--- src/rtl/fifo_rd_pkg.sv ---
// Shared constants and state encoding for the FIFO read-side burst controller.
// Pure declarations, no logic and no latency.
// Backpressure behaviour is defined by the modules that import this package.
package fifo_rd_pkg;

    localparam int DATA_W_DEF    = 8;
    localparam int BURST_LEN_MAX = 8;
    // Burst counter must hold BURST_LEN_MAX itself
    localparam int BCNT_W        = $clog2(BURST_LEN_MAX + 1);

    typedef logic [1:0] state_t;

    localparam logic [1:0] ST_IDLE  = 2'd0;
    localparam logic [1:0] ST_BURST = 2'd1;
    localparam logic [1:0] ST_FLUSH = 2'd2;

endpackage

--- src/rtl/rd_skid_buf.sv ---
// Two-entry in-order valid/ready buffer between FIFO capture and the consumer.
// Latency: a pushed word is visible on head_data/head_valid the cycle after the push.
// Backpressure: no push_ready; the producer must keep occupancy + in-flight <= 2.
module rd_skid_buf #(
    parameter int DATA_W = 8
) (
    input  logic              clk,
    input  logic              rst_n,
    input  logic              push,
    input  logic [DATA_W-1:0] push_data,
    output logic [DATA_W-1:0] head_data,
    output logic              head_valid,
    input  logic              head_ready,
    output logic [1:0]        occupancy
);

    logic [DATA_W-1:0] head;
    logic [DATA_W-1:0] tail;
    logic [1:0]        occ;
    logic              pop;

    assign pop        = head_valid && head_ready;
    assign head_data  = head;
    assign head_valid = (occ != 2'd0);
    assign occupancy  = occ;

    // Head only changes on a pop or on a push into an empty buffer, so it holds while stalled
    always_ff @(posedge clk or negedge rst_n) begin
        if (!rst_n) begin
            head <= '0;
            tail <= '0;
            occ  <= 2'd0;
        end else begin
            case ({push, pop})
                2'b10: begin
                    if (occ == 2'd0) head <= push_data;
                    else             tail <= push_data;
                    occ <= occ + 2'd1;
                end
                2'b01: begin
                    head <= tail;
                    occ  <= occ - 2'd1;
                end
                2'b11: begin
                    if (occ == 2'd1) begin
                        head <= push_data;
                    end else begin
                        head <= tail;
                        tail <= push_data;
                    end
                end
                default: ;
            endcase
        end
    end

endmodule

--- src/rtl/fifo_burst_reader.sv ---
// FIFO read-side controller: burst reads when >=8 words stored, paced drain on flush.
// Latency: r_en the cycle after the burst decision; word on m_valid 2 edges after its r_en edge.
// Backpressure: r_en only while buffer occupancy + in-flight (minus this cycle's pop) < 2.
module fifo_burst_reader
    import fifo_rd_pkg::*;
#(
    parameter int DATA_W    = DATA_W_DEF,
    parameter int BURST_LEN = BURST_LEN_MAX,
    parameter int CNT_W     = 16
) (
    input  logic              clk,
    input  logic              rst_n,
    input  logic              empty_flag,
    input  logic              almost_empty,
    input  logic [DATA_W-1:0] fifo_data,
    input  logic              flush,
    output logic              r_en,
    output logic [DATA_W-1:0] m_data,
    output logic              m_valid,
    input  logic              m_ready,
    output logic              burst_active,
    output logic              flush_done,
    output logic [CNT_W-1:0]  rd_count
);

    state_t            state;
    state_t            state_nxt;
    logic [BCNT_W-1:0] burst_cnt;
    logic              in_flight;
    logic              flush_pend;
    logic              go_burst;
    logic              go_flush;
    logic              flush_exit;
    logic [1:0]        occupancy;
    logic [2:0]        used;
    logic              credit_ok;

    // A word leaving the buffer this cycle frees its slot now, giving 1 word/cycle in a burst
    assign used      = {1'b0, occupancy} + {2'b00, in_flight} - {2'b00, m_valid && m_ready};
    assign credit_ok = (used < 3'd2);

    assign burst_active = (state != ST_IDLE);

    // in_flight also serves as the flush gap timer: it is high exactly the cycle after a read,
    // which is the cycle the FIFO flags still show the pre-read pointer
    always_comb begin
        state_nxt  = state;
        r_en       = 1'b0;
        go_burst   = 1'b0;
        go_flush   = 1'b0;
        flush_exit = 1'b0;
        case (state)
            ST_IDLE: begin
                // Decide only once the flags reflect the last read
                if (!in_flight) begin
                    if (flush_pend) begin
                        state_nxt = ST_FLUSH;
                        go_flush  = 1'b1;
                    end else if (!almost_empty) begin
                        state_nxt = ST_BURST;
                        go_burst  = 1'b1;
                    end
                end
            end
            ST_BURST: begin
                r_en = credit_ok;
                if (credit_ok && burst_cnt == BCNT_W'(1)) state_nxt = ST_IDLE;
            end
            ST_FLUSH: begin
                r_en = credit_ok && !empty_flag && !(almost_empty && in_flight);
                if (empty_flag && !in_flight && occupancy == 2'd0) begin
                    state_nxt  = ST_IDLE;
                    flush_exit = 1'b1;
                end
            end
            default: state_nxt = ST_IDLE;
        endcase
    end

    // FSM, burst counter, in-flight bit, flush request latch and done pulse
    always_ff @(posedge clk or negedge rst_n) begin
        if (!rst_n) begin
            state      <= ST_IDLE;
            burst_cnt  <= '0;
            in_flight  <= 1'b0;
            flush_pend <= 1'b0;
            flush_done <= 1'b0;
        end else begin
            state      <= state_nxt;
            in_flight  <= r_en;
            flush_done <= flush_exit;
            if (go_burst)
                burst_cnt <= BCNT_W'(BURST_LEN);
            else if (state == ST_BURST && r_en)
                burst_cnt <= burst_cnt - BCNT_W'(1);
            // A flush seen while already flushing is absorbed into the current drain
            if (go_flush)
                flush_pend <= 1'b0;
            else if (flush && state != ST_FLUSH)
                flush_pend <= 1'b1;
        end
    end

    // Delivered-word counter, wraps naturally
    always_ff @(posedge clk or negedge rst_n) begin
        if (!rst_n)
            rd_count <= '0;
        else if (m_valid && m_ready)
            rd_count <= rd_count + CNT_W'(1);
    end

    // The word read at edge N is on fifo_data after N and is captured at N+1
    rd_skid_buf #(
        .DATA_W (DATA_W)
    ) u_skid (
        .clk        (clk),
        .rst_n      (rst_n),
        .push       (in_flight),
        .push_data  (fifo_data),
        .head_data  (m_data),
        .head_valid (m_valid),
        .head_ready (m_ready),
        .occupancy  (occupancy)
    );

endmodule

--- config.mk ---
export PLATFORM = asap7
export DESIGN_NAME = fifo_burst_reader
export DESIGN_NICKNAME = d
export VERILOG_FILES = /design/src/rtl/fifo_rd_pkg.sv /design/src/rtl/rd_skid_buf.sv /design/src/rtl/fifo_burst_reader.sv
export SDC_FILE = /design/constraint.sdc
export NUM_CORES = 1
export LEC_CHECK = 0
export ABC_AREA = 1
export BUFFER_PORTS_ARGS = -buffer_cell BUFx2_ASAP7_75t_R
export CAP_MARGIN = 0
export CORE_ASPECT_RATIO = 0.9
export CORE_MARGIN = 1
export CORE_UTILIZATION = 64
export CORNER = BC
export CTS_BUF_LIST = BUFx8_ASAP7_75t_R
export DETAILED_ROUTE_END_ITERATION = 12
export PLACE_DENSITY = 0.89
export SLEW_MARGIN = 40
export SYNTH_ARGS = -nofsm -noshare
export SYNTH_HDL_FRONTEND = slang
export SYNTH_HIERARCHICAL = 1
export SYNTH_MINIMUM_KEEP_SIZE = 0
export SYNTH_SLANG_ARGS = --single-unit
--- constraint.sdc ---
# times in ps, capacitances in fF
create_clock -name clk -period 400 [get_ports clk]
set_input_delay 20 -clock clk [delete_from_list [all_inputs] [get_ports clk]]
set_output_delay 20 -clock clk [all_outputs]
set_load 1 [all_outputs]
--- asap7_excerpts/config.mk ---
# Some lines of asap7/config.mk
# A value set with ?= is a default, which the design's own settings replace.
export DONT_USE_CELLS          = *x1p*_ASAP7* *xp*_ASAP7*
export DONT_USE_CELLS          += SDF* ICG*
export PLACE_DENSITY ?= 0.60
export MIN_ROUTING_LAYER       ?= M2
export MIN_CLK_ROUTING_LAYER   ?= M4
export MAX_ROUTING_LAYER       ?= M7
--- asap7_excerpts/tech.lef ---
# Some lines of asap7/lef/asap7_tech_1x_201209.lef
LAYER M2
  TYPE ROUTING ;
  DIRECTION HORIZONTAL ;
  WIDTH 0.018 ;
  PITCH 0.045 0.036 ;
END M2
LAYER M3
  TYPE ROUTING ;
  DIRECTION VERTICAL ;
  PITCH 0.036 ;
  WIDTH 0.018 ;
END M3
LAYER M4
  TYPE ROUTING ;
  DIRECTION HORIZONTAL ;
  PITCH 0.048 ;
  WIDTH 0.024 ;
END M4
LAYER M5
  TYPE ROUTING ;
  DIRECTION VERTICAL ;
  PITCH 0.048 ;
  WIDTH 0.024 ;
END M5
LAYER M6
  TYPE ROUTING ;
  DIRECTION HORIZONTAL ;
  PITCH 0.064 ;
  WIDTH 0.032 ;
END M6
LAYER M7
  TYPE ROUTING ;
  DIRECTION VERTICAL ;
  PITCH 0.064 ;
  WIDTH 0.032 ;
  TYPE ROUTING ;
  DIRECTION VERTICAL ;
END M7
# Some lines of asap7/lef/asap7sc7p5t_28_R_1x_220121a.lef
SITE asap7sc7p5t
  CLASS CORE ;
  SIZE 0.054 BY 0.270 ;
END asap7sc7p5t
--- asap7_excerpts/setRC.tcl ---
# Some lines of asap7/setRC.tcl
# Resistance in kohm and capacitance in fF, per um of wire. Final timing uses extracted values instead.
set_layer_rc -layer M2 -resistance 4.62311E-02 -capacitance 1.84542E-01
set_layer_rc -layer M3 -resistance 3.63251E-02 -capacitance 1.53955E-01
set_layer_rc -layer M4 -resistance 2.03083E-02 -capacitance 1.89434E-01
set_layer_rc -layer M5 -resistance 1.93005E-02 -capacitance 1.71593E-01
set_layer_rc -layer M6 -resistance 1.18619E-02 -capacitance 1.76146E-01
set_layer_rc -layer M7 -resistance 1.25311E-02 -capacitance 1.47030E-01
set_wire_rc -signal -resistance 3.23151E-02 -capacitance 1.73323E-01
set_wire_rc -clock -resistance 5.13971E-02 -capacitance 1.44549E-01
--- asap7_excerpts/cells.lib ---
/* Excerpt of the cell library that the flow read, with its values unchanged. Cells: for some kinds
   of gate, the type with the most total area after synthesis (run 1). It also covers part of the
   worst setup path after layout (run 1). Delay tables are given for some arcs of that path. Where
   several tables fit an arc's edges, the slowest sets its delay; tables that set no delay on this
   path are left out. Units and nominal conditions, the same in each file, are given once.
   Everything else is left out. */
/* asap7/lib/NLDM/asap7sc7p5t_AO_RVT_FF_nldm_211120.lib.gz */
library (asap7sc7p5t_AO_RVT_FF_nldm_211120) {
  delay_model : table_lookup;
  capacitive_load_unit (1,ff);
  leakage_power_unit : "1pW";
  time_unit : "1ps";
  voltage_unit : "1V";
  nom_temperature : 0;
  nom_voltage : 0.77;
  operating_conditions (PVT_0P77V_0C) {
    process : 1;
    temperature : 0;
    voltage : 0.77;
  }
  lu_table_template (delay_template_7x7_x1) {
    variable_1 : input_net_transition;
    variable_2 : total_output_net_capacitance;
  }
  cell (AO21x1_ASAP7_75t_R) {
    area : 0.08748;
    pin (Y) {
      direction : output;
      function : "(A1 * A2) + (B)";
      max_capacitance : 46.08;
      timing () {
        related_pin : "B";
        timing_sense : positive_unate;
        timing_type : combinational;
        when : "(!A1 * A2)";
        cell_fall (delay_template_7x7_x1) {
          index_1 ("5, 10, 20, 40, 80, 160, 320");
          index_2 ("0.72, 1.44, 2.88, 5.76, 11.52, 23.04, 46.08");
          values ( \
            "14.9859, 17.1689, 20.9613, 27.8794, 41.2786, 67.9014, 121.083", \
            "16.1007, 18.2854, 22.0666, 28.9953, 42.4014, 69.0261, 122.209", \
            "18.1893, 20.3957, 24.1997, 31.1317, 44.5267, 71.1549, 124.335", \
            "21.4145, 23.7052, 27.5874, 34.5734, 48.0512, 74.688, 127.859", \
            "26.231, 28.6314, 32.6428, 39.769, 53.2913, 80.0352, 133.199", \
            "33.7709, 36.3984, 40.5847, 47.8101, 61.3779, 88.0961, 141.433", \
            "45.2899, 48.1824, 52.787, 60.49, 74.245, 101.124, 154.347" \
          );
        }
      }
    }
    pin (A1) {
      direction : input;
      capacitance : 0.620008;
    }
    pin (A2) {
      direction : input;
      capacitance : 0.634173;
    }
    pin (B) {
      direction : input;
      capacitance : 0.634463;
    }
  }
  cell (AOI21x1_ASAP7_75t_R) {
    area : 0.11664;
    leakage_power () {
      value : 80.7926;
    }
    pin (Y) {
      direction : output;
      function : "(!A1 * !B) + (!A2 * !B)";
      max_capacitance : 23.04;
    }
    pin (A1) {
      direction : input;
      capacitance : 1.23979;
    }
    pin (A2) {
      direction : input;
      capacitance : 1.08977;
    }
    pin (B) {
      direction : input;
      capacitance : 1.24162;
    }
  }
}
/* asap7/lib/NLDM/asap7sc7p5t_INVBUF_RVT_FF_nldm_220122.lib.gz */
library (asap7sc7p5t_INVBUF_RVT_FF_nldm_211120) {
  lu_table_template (delay_template_7x7_x1) {
    variable_1 : input_net_transition;
    variable_2 : total_output_net_capacitance;
  }
  cell (INVx1_ASAP7_75t_R) {
    area : 0.04374;
    leakage_power () {
      value : 32.6162;
    }
    pin (Y) {
      direction : output;
      function : "!A";
      max_capacitance : 46.08;
    }
    pin (A) {
      direction : input;
      capacitance : 0.683716;
    }
  }
  cell (INVx5_ASAP7_75t_R) {
    area : 0.10206;
    pin (Y) {
      direction : output;
      function : "!A";
      max_capacitance : 184.32;
      timing () {
        related_pin : "A";
        timing_sense : negative_unate;
        timing_type : combinational;
        cell_rise (delay_template_7x7_x1) {
          index_1 ("5, 10, 20, 40, 80, 160, 320");
          index_2 ("2.88, 5.76, 11.52, 23.04, 46.08, 92.16, 184.32");
          values ( \
            "4.66341, 6.25112, 9.39835, 15.57, 27.9205, 52.5381, 101.83", \
            "5.95016, 7.91316, 11.0604, 17.2807, 29.599, 54.2044, 103.497", \
            "7.76345, 10.3755, 14.3689, 20.7439, 32.9083, 57.5818, 106.967", \
            "10.2751, 13.7184, 19.1328, 27.262, 40.0194, 64.739, 113.874", \
            "13.8298, 18.3732, 25.7223, 36.6503, 53.0296, 78.6271, 127.775", \
            "19.0546, 25.2255, 34.7286, 49.5907, 71.4266, 104.524, 155.611", \
            "26.9671, 35.004, 47.7473, 67.4815, 96.847, 141.231, 207.627" \
          );
        }
      }
    }
    pin (A) {
      direction : input;
      capacitance : 3.22842;
    }
  }
}
/* asap7/lib/NLDM/asap7sc7p5t_SIMPLE_RVT_FF_nldm_211120.lib.gz */
library (asap7sc7p5t_SIMPLE_RVT_FF_nldm_250407) {
  lu_table_template (delay_template_7x7) {
    variable_1 : input_net_transition;
    variable_2 : total_output_net_capacitance;
  }
  cell (NAND2x1_ASAP7_75t_R) {
    area : 0.08748;
    pin (Y) {
      direction : output;
      function : "(!A) + (!B)";
      max_capacitance : 46.08;
      timing () {
        related_pin : "B";
        timing_sense : negative_unate;
        timing_type : combinational;
        cell_fall (delay_template_7x7) {
          index_1 ("5, 10, 20, 40, 80, 160, 320");
          index_2 ("0.72, 1.44, 2.88, 5.76, 11.52, 23.04, 46.08");
          values ( \
            "5.07962, 6.60964, 9.56679, 15.401, 26.994, 50.1675, 96.4414", \
            "6.2146, 8.04685, 11.0664, 16.9149, 28.5445, 51.6913, 98.0291", \
            "7.52647, 9.95867, 13.8238, 19.9753, 31.6101, 54.7895, 101.113", \
            "9.01385, 12.2779, 17.3905, 25.3686, 37.7962, 60.9974, 107.375", \
            "10.4924, 14.7092, 21.5665, 32.2384, 48.427, 73.4517, 119.847", \
            "11.2839, 16.9624, 26.0131, 40.2937, 61.8858, 94.5008, 144.766", \
            "10.0819, 17.6799, 29.8127, 48.5209, 77.6413, 121.129, 186.739" \
          );
        }
      }
    }
    pin (A) {
      direction : input;
      capacitance : 1.07898;
    }
    pin (B) {
      direction : input;
      capacitance : 1.08055;
    }
  }
  cell (NOR2x1_ASAP7_75t_R) {
    area : 0.08748;
    cell_leakage_power : 45.8729;
    leakage_power () {
      value : 45.8729;
    }
    pin (Y) {
      direction : output;
      function : "(!A * !B)";
      max_capacitance : 46.08;
    }
    pin (A) {
      direction : input;
      capacitance : 1.08944;
    }
    pin (B) {
      direction : input;
      capacitance : 1.10419;
    }
  }
}
/* asap7/lib/NLDM/asap7sc7p5t_SEQ_RVT_FF_nldm_220123.lib */
library (asap7sc7p5t_SEQ_RVT_FF_nldm_220123) {
  cell (DFFASRHQNx1_ASAP7_75t_R) {
    area : 0.37908;
    leakage_power () {
      value : 190.671;
    }
    pin (QN) {
      direction : output;
      function : "IQN";
      max_capacitance : 46.08;
    }
    pin (CLK) {
      direction : input;
      capacitance : 0.503152;
    }
    pin (D) {
      direction : input;
      capacitance : 0.623429;
    }
    pin (RESETN) {
      direction : input;
      capacitance : 0.802909;
    }
    pin (SETN) {
      direction : input;
      capacitance : 1.16446;
    }
    ff (IQN,IQNN) {
      clear : "!SETN";
      clocked_on : "CLK";
      next_state : "!D";
      preset : "!RESETN";
    }
  }
}
Word-level counts from Yosys, hierarchy flattened
Index checks and enable logic that the tools add are counted.
{"block": "classes", "addsub": 6, "magnitude_cmp": 1, "n_eq_ne": 15, "n_mux": 27, "n_reduce_logical": 24}
{"op": "2-to-1 mux 8 bit", "n": 4}
{"op": "one-hot mux 8 bit (3 select lines)", "n": 1}
{"op": "adder 16 x 1 -> 16 bit, second input constant", "n": 1}
{"op": "one-hot mux 8 bit (2 select lines)", "n": 1}
{"op": "inequality test 2 bit, second input constant", "n": 6}
{"op": "nonzero test 2 bit", "n": 6}
{"op": "2-to-1 mux 1 bit", "n": 11}
{"op": "2-to-1 mux 2 bit", "n": 5}
{"op": "logical AND 1 bit", "n": 9}
{"op": "2-to-1 mux 4 bit", "n": 2}
{"op": "== test 2 x 1 -> 1 bit, second input constant", "n": 3}
{"op": "== test 2 bit, second input constant", "n": 3}
{"op": "one-hot mux 2 bit (3 select lines)", "n": 1}
{"op": "== test 4 x 1 -> 1 bit, second input constant", "n": 1}
{"op": "zero test 2 bit", "n": 2}
{"op": "one-hot mux 2 bit (2 select lines)", "n": 1}
{"op": "AND reduction 4 bit", "n": 1}
{"op": "subtractor 4 x 1 -> 4 bit, second input constant", "n": 1}
{"op": "adder 2 x 1 -> 3 bit", "n": 1}
{"op": "zero test 1 bit", "n": 3}
{"op": "< comparator 3 x 2 -> 1 bit, second input constant", "n": 1}
{"op": "inequality test 3 bit, second input constant", "n": 1}
{"op": "AND reduction 3 bit", "n": 1}
{"op": "nonzero test 3 bit", "n": 1}
{"op": "other kinds (6)", "n": 6}
{"block": "word_totals", "reg_bits": 43, "input_bits": 14, "out_inout_bits": 28, "word_cells": 82}

Depth between registers and ports, before layout
Gate-level depths: netlist (run 1).
{"block": "depth", "depth_word": 10, "ltp_mapped": 10, "mapped_depth_nobuf": 8}

By module
Netlist (run 1), hierarchy kept.
{"module": "fifo_burst_reader", "n_inst": 1, "cells_each": 150, "area_per_inst_um2": 22.162}
{"module": "rd_skid_buf", "n_inst": 1, "cells_each": 143, "area_per_inst_um2": 18.415}

Worst setup path before layout (run 1)
No wires, ideal clock.
{"block": "synth_timing", "kind": "register to output", "from": "register u_skid.occ[1], in the netlist u_skid/occupancy[1]", "to": "output port r_en", "t_arrival_ps": 187.1, "path_slack_ps": 192.9, "path_stages_with_launch": 10, "path_cell_list": "DFFASRHQNx1 -> BUFx6f -> INVx1 -> BUFx2 -> INVx1 -> AOI21x1 -> AOI21x1 -> NAND3x2 -> INVx4 -> AO21x1"}
{"block": "synth_between", "elab_chain_len": 7, "elab_cells_between_ends": 8, "cone_classes": "add/sub: 2; order compare: 1; mux: 1; reduce/logical: 4"}
{"element": "from (decl)", "line_no": "rd_skid_buf.sv:19", "source": "logic [1:0] occ;"}
{"element": "from (signal assigned)", "line_no": "rd_skid_buf.sv:38", "source": "occ <= occ + 2'd1;"}
{"element": "from (signal assigned)", "line_no": "rd_skid_buf.sv:42", "source": "occ <= occ - 2'd1;"}
{"element": "branches (longest 2 deep; another with adder 2 x 1 -> 3 bit)"}
{"element": "subtractor 3 x 1 -> 3 bit (*)", "line_no": "fifo_burst_reader.sv:39", "source": "assign used = {1'b0, occupancy} + {2'b00, in_flight} - {2'b00, m_valid && m_ready};"}
{"element": "< comparator 3 x 2 -> 1 bit (*)", "line_no": "fifo_burst_reader.sv:40", "source": "assign credit_ok = (used < 3'd2);"}
{"element": "logical AND 1 bit (2 in series)", "line_no": "fifo_burst_reader.sv:70", "source": "r_en = credit_ok && !empty_flag && !(almost_empty && in_flight);"}
{"element": "one-hot mux 1 bit (2 select lines) (*)", "line_no": "fifo_burst_reader.sv:52", "source": "case (state)"}
{"element": "to (decl)", "line_no": "fifo_burst_reader.sv:17", "source": "output logic r_en,"}
Mark *: on every way between the ends.

Worst setup path in the final report (run 1)
{"block": "layout_timing", "from": "register u_skid.occ[0], in the netlist u_skid/occupancy[0]", "to": "output port r_en"}
Same word-level chain as after synthesis.

The excerpt's cells in the synthesized netlist (run 1)
{"lib_cell": "DFFASRHQNx1", "n": 43, "total_area_um2": 16.300}
{"lib_cell": "AOI21x1", "n": 30, "total_area_um2": 3.499}
{"lib_cell": "NOR2x1", "n": 37, "total_area_um2": 3.237}
{"lib_cell": "INVx1", "n": 57, "total_area_um2": 2.493}
{"lib_cell": "AO21x1", "n": 14, "total_area_um2": 1.225}
{"lib_cell": "NAND2x1", "n": 11, "total_area_um2": 0.962}
{"lib_cell": "INVx5", "n": 2, "total_area_um2": 0.204}
{"lib_cell": "other types (24)", "n": 99, "total_area_um2": 12.655}
{"lib_cell": "total", "n": 293, "total_area_um2": 40.576}

Cell delays on the worst setup path of the routed design (run 1)
With extracted wires. A load is pins plus wire; the timer also models wire resistance, so a delay can differ from the table's value at that load.
{"block": "layout_launch", "kind": "register to output", "launch_clk_at_ps": 36.0}
{"lib_cell": "DFFASRHQNx1", "pins": "CLK to QN", "edges": "rise to rise", "input_wire_delay_ps": 0.0, "in_slew_ps": 12.0, "load_cap_fF": 15.46, "arc_delay_ps": 84.6}
{"lib_cell": "NAND2x1", "pins": "B to Y", "edges": "rise to fall", "input_wire_delay_ps": 0.9, "in_slew_ps": 102.7, "load_cap_fF": 4.64, "arc_delay_ps": 29.7}
{"lib_cell": "AND2x6", "pins": "A to Y", "edges": "fall to fall", "input_wire_delay_ps": 0.4, "in_slew_ps": 44.8, "load_cap_fF": 7.81, "arc_delay_ps": 30.9}
{"lib_cell": "INVx5", "pins": "A to Y", "edges": "fall to rise", "input_wire_delay_ps": 0.6, "in_slew_ps": 12.8, "load_cap_fF": 6.41, "arc_delay_ps": 8.8}
{"lib_cell": "OAI21x1", "pins": "B to Y", "edges": "rise to fall", "input_wire_delay_ps": 0.2, "in_slew_ps": 11.5, "load_cap_fF": 3.45, "arc_delay_ps": 13.8}
{"lib_cell": "NAND3x2", "pins": "B to Y", "edges": "fall to rise", "input_wire_delay_ps": 0.3, "in_slew_ps": 32.0, "load_cap_fF": 9.03, "arc_delay_ps": 28.8}
{"lib_cell": "INVx4", "pins": "A to Y", "edges": "rise to fall", "input_wire_delay_ps": 0.6, "in_slew_ps": 39.8, "load_cap_fF": 4.40, "arc_delay_ps": 10.6}
{"lib_cell": "AO21x1", "pins": "B to Y", "edges": "fall to fall", "input_wire_delay_ps": 0.5, "in_slew_ps": 15.0, "load_cap_fF": 1.40, "arc_delay_ps": 19.2}
{"lib_cell": "BUFx2", "pins": "A to Y", "edges": "fall to fall", "input_wire_delay_ps": 0.1, "in_slew_ps": 10.6, "load_cap_fF": 1.12, "arc_delay_ps": 14.7}
{"block": "layout_capture", "t_arrival_ps": 280.6, "t_required_ps": 380.0, "path_slack_ps": 99.4}

==> results of run 1 <==
## flip-flops by register name, indices dropped and copies added, names as in the netlist, 2 cells and up
name,cells
u_skid/occupancy,2
rd_count,16
u_skid/tail,8
state,2
burst_cnt,4
u_skid/head_data,8
## area by class of cell
cell class	instances	area [um2]	share of cell area, %
Multi-Input combinational cell	176	20.19	42.79
Tie cell	43	1.881	3.985
Sequential cell	43	16.30	34.54
Tap cell	54	1.575	3.336
Inverter	65	3.076	6.518
Timing Repair Buffer	42	3.062	6.487
Clock buffer	6	1.050	2.224
Clock inverter	1	0.05832	0.1236
## power groups by stage
stage	logic, mW	registers [mW]	clock network [mW]
global route	0.519	0.302	0.125
finish	0.494	0.297	0.121
floorplan	0.447	0.287	0
CTS	0.498	0.298	0.122
global placement	0.491	0.299	0
detailed placement	0.495	0.301	0
## synthesized netlist by cell type (3+ instances only)
master / count
NOR2x2_ASAP7_75t_R: 6
BUFx2_ASAP7_75t_R: 3
AO21x1_ASAP7_75t_R: 14
AND2x4_ASAP7_75t_R: 3
NOR2x1_ASAP7_75t_R: 37
NAND3x1_ASAP7_75t_R: 5
INVx1_ASAP7_75t_R: 57
DFFASRHQNx1_ASAP7_75t_R: 43
OAI21x1_ASAP7_75t_R: 19
XOR2x2_ASAP7_75t_R: 13
NAND2x2_ASAP7_75t_R: 4
NAND2x1_ASAP7_75t_R: 11
INVx2_ASAP7_75t_R: 5
AOI21x1_ASAP7_75t_R: 30
AND2x2_ASAP7_75t_R: 14
BUFx6f_ASAP7_75t_R: 3
AND3x1_ASAP7_75t_R: 5
## tightest hold or removal path, delay by kind of cell
kind,cells,cell delay [ps]
and+or+nand+nor,1,14
AOI/OAI and AO/OA,1,13
buffers and inverters,1,10
## path summary, 6_finish.rpt
check	depth (start not counted)	end
setup / recovery	8	r_en
hold / removal	3	flush_pend$_DFFE_PN0P_
setup reg to reg	4	u_skid/head_data[6]$_DFFE_PN0P_
hold reg to reg	1	rd_count[8]$_DFFE_PN0P_
max in group asynchronous	1	rd_count[2]$_DFFE_PN0P_
min in group asynchronous	1	u_skid/head_data[6]$_DFFE_PN0P_
## cells in the final DEF, fill, tap and decap left out, types with 2 or more instances in the layout
master and instances:
INVx2_ASAP7_75t_R 6, OA21x2_ASAP7_75t_R 2, NOR3x2_ASAP7_75t_R 2, AO21x1_ASAP7_75t_R 14, BUFx8_ASAP7_75t_R 6, AOI21x1_ASAP7_75t_R 30
TIEHIx1_ASAP7_75t_R 43, AND2x2_ASAP7_75t_R 14, AND3x1_ASAP7_75t_R 5, INVx1_ASAP7_75t_R 57, BUFx2_ASAP7_75t_R 42, NAND2x2_ASAP7_75t_R 4
NAND3x1_ASAP7_75t_R 5, DFFASRHQNx1_ASAP7_75t_R 43, AOI22x1_ASAP7_75t_R 2, NAND2x1_ASAP7_75t_R 11, AND2x4_ASAP7_75t_R 3, NOR2x1_ASAP7_75t_R 37
NAND3x2_ASAP7_75t_R 2, XOR2x2_ASAP7_75t_R 13, OAI21x1_ASAP7_75t_R 19, INVx5_ASAP7_75t_R 2, NOR2x2_ASAP7_75t_R 6, AND4x1_ASAP7_75t_R 2
## logic make-up (layout without fill, tap and decap cells)
logic type | Yosys count | count (layout) | share of synthesized area [%]
compound gates | 69 | 69 | 19.04
xor+xnor | 14 | 14 | 5.570
buf+inv | 72 | 114 | 9.845
flops | 43 | 43 | 40.17
other cells | 2 | 43 | 0.2156
simple gates | 93 | 93 | 25.15
## through the flow
stage | util, % | std cells | setup WS (ps) | cell area (um2) | hold slack (ps)
2_1_floorplan | - | 334 | 192.9 | 42.37 | 3.097
3_3_place_gp | 75.90 | 422 | 144.4 | 46.01 | 35.60
3_5_place_dp | 75.90 | 422 | 140.6 | 46.01 | 35.64
4_1_cts | 77.85 | 430 | 100.2 | 47.20 | 7.949
5_1_grt | 77.85 | 430 | 88.28 | 47.20 | 7.698
6_report | 77.85 | 430 | 99.36 | 47.20 | 8.318
## metal layers
metal  GRT usage, %  vias up  routed length [um]  share of wire (%)
M7                0        -                   0                  0
M6                0        0                   0                  0
M5            2.528        0                  23                3.7
M4            2.911       27                  55                8.9
M3            16.75      126                 311                 50
M2            19.16     1373                 229                 37
M1                -     1014                   -                  -
==> flow_metrics.env, run 1 <==
export IMPL_grt_setup_unrepaired="no"
export IMPL_finalWorstPathRequiredPeriod_ps=300.6
export IMPL_cts_resized_gates=0
export IMPL_die_h_um=9.554
export IMPL_netlist_cell_type_count=31
export IMPL_numCtsBuffers=5
export IMPL_net_switching_power_mw=0.3905
export IMPL_synthToLayoutAreaGrowth_pct=16.31
export IMPL_synthTopCellsByArea="DFFASRHQNx1_ASAP7_75t_R 40%, AOI21x1_ASAP7_75t_R 8.6%, NOR2x1_ASAP7_75t_R 8.0%, INVx1_ASAP7_75t_R 6.1%, OAI21x1_ASAP7_75t_R 5.5%"
export IMPL_clock_tree_from_tritoncts="done"
export IMPL_chipWidth_um=10.39
export IMPL_cpMaxStageDelayCell="DFFASRHQNx1_ASAP7_75t_R"
export IMPL_clk_insertion_delay_late_ps=37
export IMPL_finish_net_count=390
export IMPL_setup_worst_path_end_class="primary output"
export IMPL_worst_slew_pin_slew_ps=136.0
export IMPL_synthFlopType="DFFASRHQNx1_ASAP7_75t_R"
export IMPL_power_report_internal_total_mw=0.5222
export IMPL_post_drt_via_cell_ratio=5.907
export IMPL_yosysWarnings=33
export IMPL_worst_setup_hold_path_clk_slew_ps=12
export IMPL_gp_congestion=0.5363
export IMPL_post_synthesis_sequential_element_count=43
export IMPL_critPathArrivalTime_ps=281
export IMPL_fin_skew_ps=2.221
export IMPL_via_count_of_the_first_global_routing_pass=2406
export IMPL_setup_viol=0
export IMPL_syn_inst=293
export IMPL_num_io_pins=42
export IMPL_initial_core_utilization_pct=66.93
export IMPL_grt_usage_pct=8.456
export IMPL_clock_power_share_pct=13.3
export IMPL_numClockSinks=43
export IMPL_timing_critical_path_cells="NAND2x1 > AND2x6 > INVx5 > OAI21x1 > NAND3x2 > INVx4 > AO21x1 > BUFx2"
export IMPL_port_buffers=41
export IMPL_htreeDepth=2
export IMPL_setup_tns_ps=0
export IMPL_clockRootBuffer="BUFx8_ASAP7_75t_R"
export IMPL_largest_net_degree_at_the_start_of_global_routing=44
export IMPL_drive_above_1_share_pct=27.93
export IMPL_report_final_hold_viol_count=0
export IMPL_final_fill_count=323
export IMPL_hold_path_startpoint="flush"
export IMPL_p_seq_share_pct=32.6
export IMPL_grt_first_pass_wirelength_um=1092
export IMPL_cap_viol_max_count=0
export IMPL_syn_cell_area_um2=40.58
export IMPL_swShare_pct=42.78
export IMPL_hold_path_class="in -> reg"
export IMPL_yosysTopAreaCell="DFFASRHQNx1_ASAP7_75t_R"
export IMPL_drt_iter0_markers=37
export IMPL_postRouteWirelength_um=620
export IMPL_route_detailed_wl_per_inst_um=1.442
export IMPL_ys_async_sr_fraction_pct=100.0
export IMPL_period_share_pct=75.16
export IMPL_crit_required_ps=380
export IMPL_via_count=2540
export IMPL_finalMaxSlewViolations=0
export IMPL_cts_hold_buffers_added=1
export IMPL_floorplan_die_area_um2=99.29
export IMPL_drt_drc_violations_left=0
export IMPL_report_power_total_mw=0.9127
export IMPL_design_core_area_um2=60.62
export IMPL_post_synth_top_area_fraction_pct=40.17
export IMPL_num_rows=27
export IMPL_combinationalPowerShare_pct=54.2
export IMPL_cts_setup_buffers=0
export IMPL_slew_headroom_pct=57.52
export IMPL_crit_type="reg -> out"
export IMPL_synth_seq_area_share_pct=40.17
export IMPL_worst_r2r_setup_slack_ps=157
export IMPL_status="completed"
export IMPL_cp_top_family="simple AND/OR/NAND/NOR gates"
export IMPL_maxClockFrequency_mhz=3326
export IMPL_cts_max_path_buffers=2
export IMPL_worst_path_largest_cell_delay_ps=85
export IMPL_drt_first_pass_iters=3
export IMPL_syn_mean_instance_area_um2=0.1385
export IMPL_grt_remaining_overflow=0
export IMPL_antenna_left=0
export IMPL_critical_path_n_buffers_inverters=3
export IMPL_rr_startpoint="u_skid/occupancy[0]$_DFFE_PN0P_"
export IMPL_worst_setup_path_start_kind="flip-flop"
export IMPL_ir_drop_mv=5.379
export IMPL_antenna_diode_count=0
export IMPL_largest_fanout_on_the_critical_path=13
export IMPL_dp_hpwl_um=478.2
export IMPL_critical_path_startpoint="u_skid/occupancy[0]$_DFFE_PN0P_"
export IMPL_power_leakage_nw=23.78
export IMPL_p_per_area_mw_per_mm2=19340
(Power assumes the default switching activity.)
==> run 2: changes to the inputs <==
--- a/config.mk
+++ b/config.mk
@@ -10,11 +10,11 @@
 export CAP_MARGIN = 0
 export CORE_ASPECT_RATIO = 0.9
 export CORE_MARGIN = 1
-export CORE_UTILIZATION = 64
+export CORE_UTILIZATION = 54
 export CORNER = BC
 export CTS_BUF_LIST = BUFx8_ASAP7_75t_R
 export DETAILED_ROUTE_END_ITERATION = 12
-export PLACE_DENSITY = 0.89
+export PLACE_DENSITY = 0.8
 export SLEW_MARGIN = 40
 export SYNTH_ARGS = -nofsm -noshare
 export SYNTH_HDL_FRONTEND = slang
==> constraint.sdc (replaced) <==
# times in ps, capacitances in fF
create_clock -name clk -period 250 [get_ports clk]
set_input_delay 12.5 -clock clk [delete_from_list [all_inputs] [get_ports clk]]
set_output_delay 12.5 -clock clk [all_outputs]
set_load 1 [all_outputs]
==> flow_metrics.env, run 2 (synthesized netlist as in run 1, its figures left out) <==
export IMPL_crit_required_ps=238
export IMPL_hold_path_class="in -> reg"
export IMPL_initial_core_utilization_pct=55.22
export IMPL_largest_net_degree_at_the_start_of_global_routing=44
export IMPL_finalWorstPathRequiredPeriod_ps=234.0
export IMPL_gp_congestion=0.5174
export IMPL_num_rows=30
export IMPL_grt_first_pass_wirelength_um=1126
export IMPL_clk_insertion_delay_late_ps=36
export IMPL_clockRootBuffer="BUFx8_ASAP7_75t_R"
export IMPL_finalMaxSlewViolations=0
export IMPL_antenna_diode_count=0
export IMPL_die_h_um=10.22
export IMPL_critPathArrivalTime_ps=222
export IMPL_chipWidth_um=11.14
export IMPL_worst_setup_path_start_kind="flip-flop"
export IMPL_setup_viol=0
export IMPL_via_count=2677
export IMPL_post_route_cell_area_um2=48.39
export IMPL_port_buffers=41
export IMPL_numCtsBuffers=5
export IMPL_grt_setup_unrepaired="no"
export IMPL_cap_viol_max_count=0
export IMPL_setup_tns_ps=0
export IMPL_period_share_pct=93.60
export IMPL_antenna_left=0
export IMPL_drt_first_pass_iters=2
export IMPL_p_per_area_mw_per_mm2=31100
export IMPL_status="completed"
export IMPL_cts_max_path_buffers=2
export IMPL_drt_drc_violations_left=0
export IMPL_setup_worst_path_end_class="primary output"
export IMPL_clock_tree_from_tritoncts="done"
export IMPL_drive_above_1_share_pct=29.72
export IMPL_grt_remaining_overflow=0
export IMPL_finish_net_count=400
export IMPL_power_leakage_nw=24.94
export IMPL_route_detailed_wl_per_inst_um=1.459
export IMPL_final_cells=447
export IMPL_m4RoutedLength_um=60
export IMPL_detailroute_wirelength_m3_um=314
export IMPL_synthToLayoutAreaGrowth_pct=19.26
export IMPL_dp_hpwl_um=508.8
export IMPL_dp_cells=433
export IMPL_maxClockFrequency_mhz=4273
export IMPL_worst_setup_hold_path_clk_slew_ps=13
export IMPL_ir_drop_mv=7.053
export IMPL_via_count_of_the_first_global_routing_pass=2531
export IMPL_numClockSinks=43
export IMPL_fin_skew_ps=1.907
export IMPL_final_core_utilization_pct=65.85
export IMPL_postRouteWirelength_um=652
export IMPL_post_drt_via_cell_ratio=5.989
export IMPL_layout_cells_most_common_list="58 x INVx1_ASAP7_75t_R, 43 x DFFASRHQNx1_ASAP7_75t_R, 43 x TIEHIx1_ASAP7_75t_R, 43 x BUFx2_ASAP7_75t_R, 37 x NOR2x1_ASAP7_75t_R"
export IMPL_crit_type="reg -> out"
export IMPL_largest_fanout_on_the_critical_path=5
export IMPL_grt_usage_pct=7.623
export IMPL_layout_setup_ws_ps=15.99
export IMPL_layout_commonest_cell="INVx1_ASAP7_75t_R"
export IMPL_detail_route_wirelength_m2_um=254
export IMPL_postPlaceCellArea_um2=46.63
export IMPL_register_name_with_the_most_flops="rd_count"
export IMPL_drt_iter0_markers=52
export IMPL_worst_slew_pin_slew_ps=142.6
export IMPL_floorplan_die_area_um2=113.9
export IMPL_design_core_area_um2=73.48
export IMPL_report_final_hold_viol_count=0
export IMPL_place_ws_ps=38.59
export IMPL_num_io_pins=42
export IMPL_largest_register_ff_count=16
export IMPL_htreeDepth=2
export IMPL_slew_headroom_pct=55.45
run 2: worst max-delay path, cell delays in order, from the launching register on:
cell and delay, ps:
DFFASRHQNx1_ASAP7_75t_R 51, NAND2x1_ASAP7_75t_R 20, AND2x6_ASAP7_75t_R 27, INVx5_ASAP7_75t_R 9
OAI21x1_ASAP7_75t_R 13, NAND3x2_ASAP7_75t_R 21, INVx4_ASAP7_75t_R 9, AO21x1_ASAP7_75t_R 19
BUFx2_ASAP7_75t_R 15
run 2: area by class of cell:
cell class | instances | area (um2)
clock buffer | 7 | 1.225
clock inverter | 1 | 0.04374
fill | 411 | 25.09
inverter | 65 | 3.076
multi-input combinational | 176 | 20.19
sequential | 43 | 16.30
tap | 60 | 1.750
tie | 43 | 1.881
timing repair buffer | 52 | 3.922
run 2: worst paths after layout:
path | startpoint | endpoint | slack, ps | depth (start not counted)
setup / recovery | u_skid/occupancy[0]$_DFFE_PN0P_ | r_en | 16 | 8
max in group asynchronous | rst_n | rd_count[4]$_DFFE_PN0P_ | 220 | 1
hold reg to reg | rd_count[8]$_DFFE_PN0P_ | rd_count[8]$_DFFE_PN0P_ | 41 | 1
hold / removal | flush | flush_pend$_DFFE_PN0P_ | 0.1 | 3
min in group asynchronous | rst_n | u_skid/tail[5]$_DFFE_PN0P_ | 4 | 1
setup reg to reg | in_flight$_DFF_PN0_ | u_skid/head_data[3]$_DFFE_PN0P_ | 40 | 6
run 2: metal layers:
layer / vias up / share of wire [%] / track usage [%]
M1: 1035 / - / -
M2: 1498 / 39 / 17.44
M3: 117 / 48 / 15.04
M4: 27 / 9.2 / 2.630
M5: 0 / 3.5 / 2.136
M6: 0 / 0 / 0
M7: - / 0 / 0
run 2: power by group:
part           switching (mW)  internal [mW]  total [mW]  leakage [nW]
combinational           0.468          0.360       0.829          18.9
clock                  0.0882          0.127       0.216          1.08
sequential             0.0777          0.383       0.461          4.95
total                   0.634          0.871        1.51          24.9
run 2: metrics by stage:
step / total power, mW / hold WS (ps)
after floorplan: 1.175 / -4.404
after global placement: 1.279 / 27.06
after detailed placement: 1.289 / 27.23
after CTS: 1.508 / 0.4618
after global routing: 1.564 / 0.4534
final: 1.505 / 0.1424
run 2: repair_timing:
| action | 4_1_cts | 5_1_grt |
|---|---|---|
| gates resized for setup | 0 | 0 |
| endpoints found under the hold margin | 2 | 0 |
| gates cloned | 0 | 0 |
| pin swaps | 0 | 1 |
| hold buffers | 2 | 0 |
| endpoints found under the setup margin | 1 | 1 |
| setup buffers | 2 | 2 |
==> run 3: changes to the inputs <==
--- a/config.mk
+++ b/config.mk
@@ -14,7 +14,7 @@
 export CORNER = BC
 export CTS_BUF_LIST = BUFx8_ASAP7_75t_R
 export DETAILED_ROUTE_END_ITERATION = 12
-export PLACE_DENSITY = 0.8
+export PLACE_DENSITY_LB_ADDON = 0.1
 export SLEW_MARGIN = 40
 export SYNTH_ARGS = -nofsm -noshare
 export SYNTH_HDL_FRONTEND = slang
==> flow_metrics.env, run 3 (synthesized netlist as in run 1, its figures left out) <==
export IMPL_grt_usage_pct=7.411
export IMPL_crit_type="reg -> out"
export IMPL_timing_critical_path_cells="NAND2x1 > AND2x6 > INVx5 > OAI21x1 > NAND3x2 > INVx4 > AO21x1 > BUFx2"
export IMPL_route_detailed_wl_per_inst_um=1.446
export IMPL_clockRootBuffer="BUFx8_ASAP7_75t_R"
export IMPL_worst_setup_path_start_kind="flip-flop"
export IMPL_worst_setup_hold_path_clk_slew_ps=13
export IMPL_largest_net_degree_at_the_start_of_global_routing=44
export IMPL_worst_path_largest_cell_delay_ps=51
export IMPL_period_share_pct=95.83
export IMPL_clk_insertion_delay_late_ps=37
export IMPL_num_io_pins=42
export IMPL_report_final_hold_viol_count=0
export IMPL_postPlaceCellArea_um2=46.54
export IMPL_register_name_with_the_most_flops="rd_count"
export IMPL_numClockSinks=43
export IMPL_layout_cells_most_common_list="57 x INVx1_ASAP7_75t_R, 43 x DFFASRHQNx1_ASAP7_75t_R, 43 x TIEHIx1_ASAP7_75t_R, 43 x BUFx2_ASAP7_75t_R, 37 x NOR2x1_ASAP7_75t_R"
export IMPL_clock_tree_from_tritoncts="done"
export IMPL_design_core_area_um2=73.48
export IMPL_finish_net_count=397
export IMPL_die_h_um=10.22
export IMPL_htreeDepth=2
export IMPL_drt_iter0_markers=21
export IMPL_grt_use_m3_pct=14.65
export IMPL_maxClockFrequency_mhz=4174
export IMPL_antenna_left=0
export IMPL_critPathArrivalTime_ps=227
export IMPL_postRouteWirelength_um=642
export IMPL_power_leakage_nw=24.42
export IMPL_drt_first_pass_iters=2
export IMPL_gp_congestion=0.5298
export IMPL_m4_demand_to_capacity_share_in_global_routing_pct=2.274
export IMPL_worst_slew_pin_slew_ps=146.4
export IMPL_via_count=2644
export IMPL_layout_commonest_cell="INVx1_ASAP7_75t_R"
export IMPL_port_buffers=41
export IMPL_final_fill_count=415
export IMPL_cts_resized_gates=0
export IMPL_post_drt_via_cell_ratio=5.955
export IMPL_initial_core_utilization_pct=55.22
export IMPL_status="completed"
export IMPL_chipWidth_um=11.14
export IMPL_net_switching_power_mw=0.6399
export IMPL_num_rows=30
export IMPL_cts_max_path_buffers=2
export IMPL_cpMaxStageDelayCell="DFFASRHQNx1_ASAP7_75t_R"
export IMPL_hold_path_class="in -> reg"
export IMPL_grt_setup_unrepaired="no"
export IMPL_setup_viol=0
export IMPL_post_route_cell_area_um2=47.97
export IMPL_finalMaxSlewViolations=0
export IMPL_cap_viol_max_count=0
export IMPL_largest_fanout_on_the_critical_path=5
export IMPL_grt_busiest_layer="M2"
export IMPL_antenna_diode_count=0
export IMPL_setup_tns_ps=0
export IMPL_via_count_of_the_first_global_routing_pass=2472
export IMPL_slew_headroom_pct=54.26
export IMPL_p_per_area_mw_per_mm2=30710
export IMPL_crit_required_ps=238
export IMPL_swShare_pct=43.43
export IMPL_grt_first_pass_wirelength_um=1088
export IMPL_grt_remaining_overflow=0
export IMPL_fin_skew_ps=1.900
export IMPL_finalWorstPathRequiredPeriod_ps=239.6
export IMPL_numCtsBuffers=5
export IMPL_drive_above_1_share_pct=29.43
export IMPL_globalRoutem2Util_pct=17.00
export IMPL_dp_hpwl_um=477
export IMPL_combinationalPowerShare_pct=55.6
export IMPL_floorplan_die_area_um2=113.9
export IMPL_clock_power_share_pct=13.1
export IMPL_ir_drop_mv=7.434
export IMPL_power_report_internal_total_mw=0.8334
export IMPL_drt_drc_violations_left=0
export IMPL_setup_worst_path_end_class="primary output"
export IMPL_synthToLayoutAreaGrowth_pct=18.22
export IMPL_largest_register_ff_count=16
export IMPL_p_seq_share_pct=31.3
-- run 3: cell count changes in the layout (fill, tap and decap cells not counted) --
cell | before | now
INVx5_ASAP7_75t_R | 2 | 3
BUFx8_ASAP7_75t_R | 7 | 5
INVx1_ASAP7_75t_R | 58 | 57
INVx3_ASAP7_75t_R | 0 | 1
BUFx3_ASAP7_75t_R | 9 | 6
INVx2_ASAP7_75t_R | 5 | 6
-- run 3: routing by layer --
metal | wire, um | vias to the layer above
M1 | - | 1029
M2 | 257 | 1464
M3 | 309 | 122
M4 | 54 | 29
M5 | 21 | 0
M6 | 0 | 0
M7 | 0 | -
-- run 3: path summary, 6_finish.rpt --
check,startpoint,slack [ps],depth (start not counted),endpoint
worst max-delay path,u_skid/occupancy[1]$_DFFE_PN0P_,10,8,r_en
worst min-delay path,flush,0.5,3,flush_pend$_DFFE_PN0P_
worst max register to register,in_flight$_DFF_PN0_,37,6,u_skid/head_data[6]$_DFFE_PN0P_
worst min register to register,rd_count[8]$_DFFE_PN0P_,41,1,rd_count[8]$_DFFE_PN0P_
max in group asynchronous,rst_n,220,1,rd_count[0]$_DFFE_PN0P_
min in group asynchronous,rst_n,1,1,u_skid/head_data[1]$_DFFE_PN0P_
-- run 3: what timing repair did --
item	4_1_cts	5_1_grt
setup buffers	2	0
hold buffers	2	0
setup endpoints to repair	1	0
endpoints found under the hold margin	2	0
-- run 3: area by class of cell --
cell class,count,area [um2],area share [%]
Clock buffer,5,0.8748,1.824
Clock inverter,3,0.2333,0.4863
Inverter,65,3.076,6.413
Multi-Input combinational cell,176,20.19,42.10
Sequential cell,43,16.30,33.98
Tap cell,60,1.750,3.647
Tie cell,43,1.881,3.921
Timing Repair Buffer,49,3.660,7.629
-- run 3: metrics by stage --
stage               worst slack [ps]  hold slack, ps  utilization (%)  total power, mW  std cells
detailed placement             39.99           27.88            63.33            1.284        432
global route                   3.882          0.5579            65.28            1.532        444
global placement               41.83           27.96            63.33            1.278        432
CTS                            11.29          0.3226            65.28            1.483        444
floorplan                      49.53          -4.404                -            1.175        334
finish                         10.44          0.4703            65.28            1.473        444
-- run 3: power groups by stage --
stage | clock network, mW | logic, mW | registers (mW)
final | 0.193 | 0.819 | 0.461
after global routing | 0.203 | 0.861 | 0.468
after CTS | 0.196 | 0.825 | 0.462
after detailed placement | 0 | 0.815 | 0.469
after global placement | 0 | 0.811 | 0.467
after floorplan | 0 | 0.716 | 0.459
-- run 3: worst max-delay path: cells and delay by family, from the launching register on --
family / cells / cell delay [ps]
simple gates: 3 / 70
flops: 1 / 51
buf+inv: 3 / 34
compound gates: 2 / 33
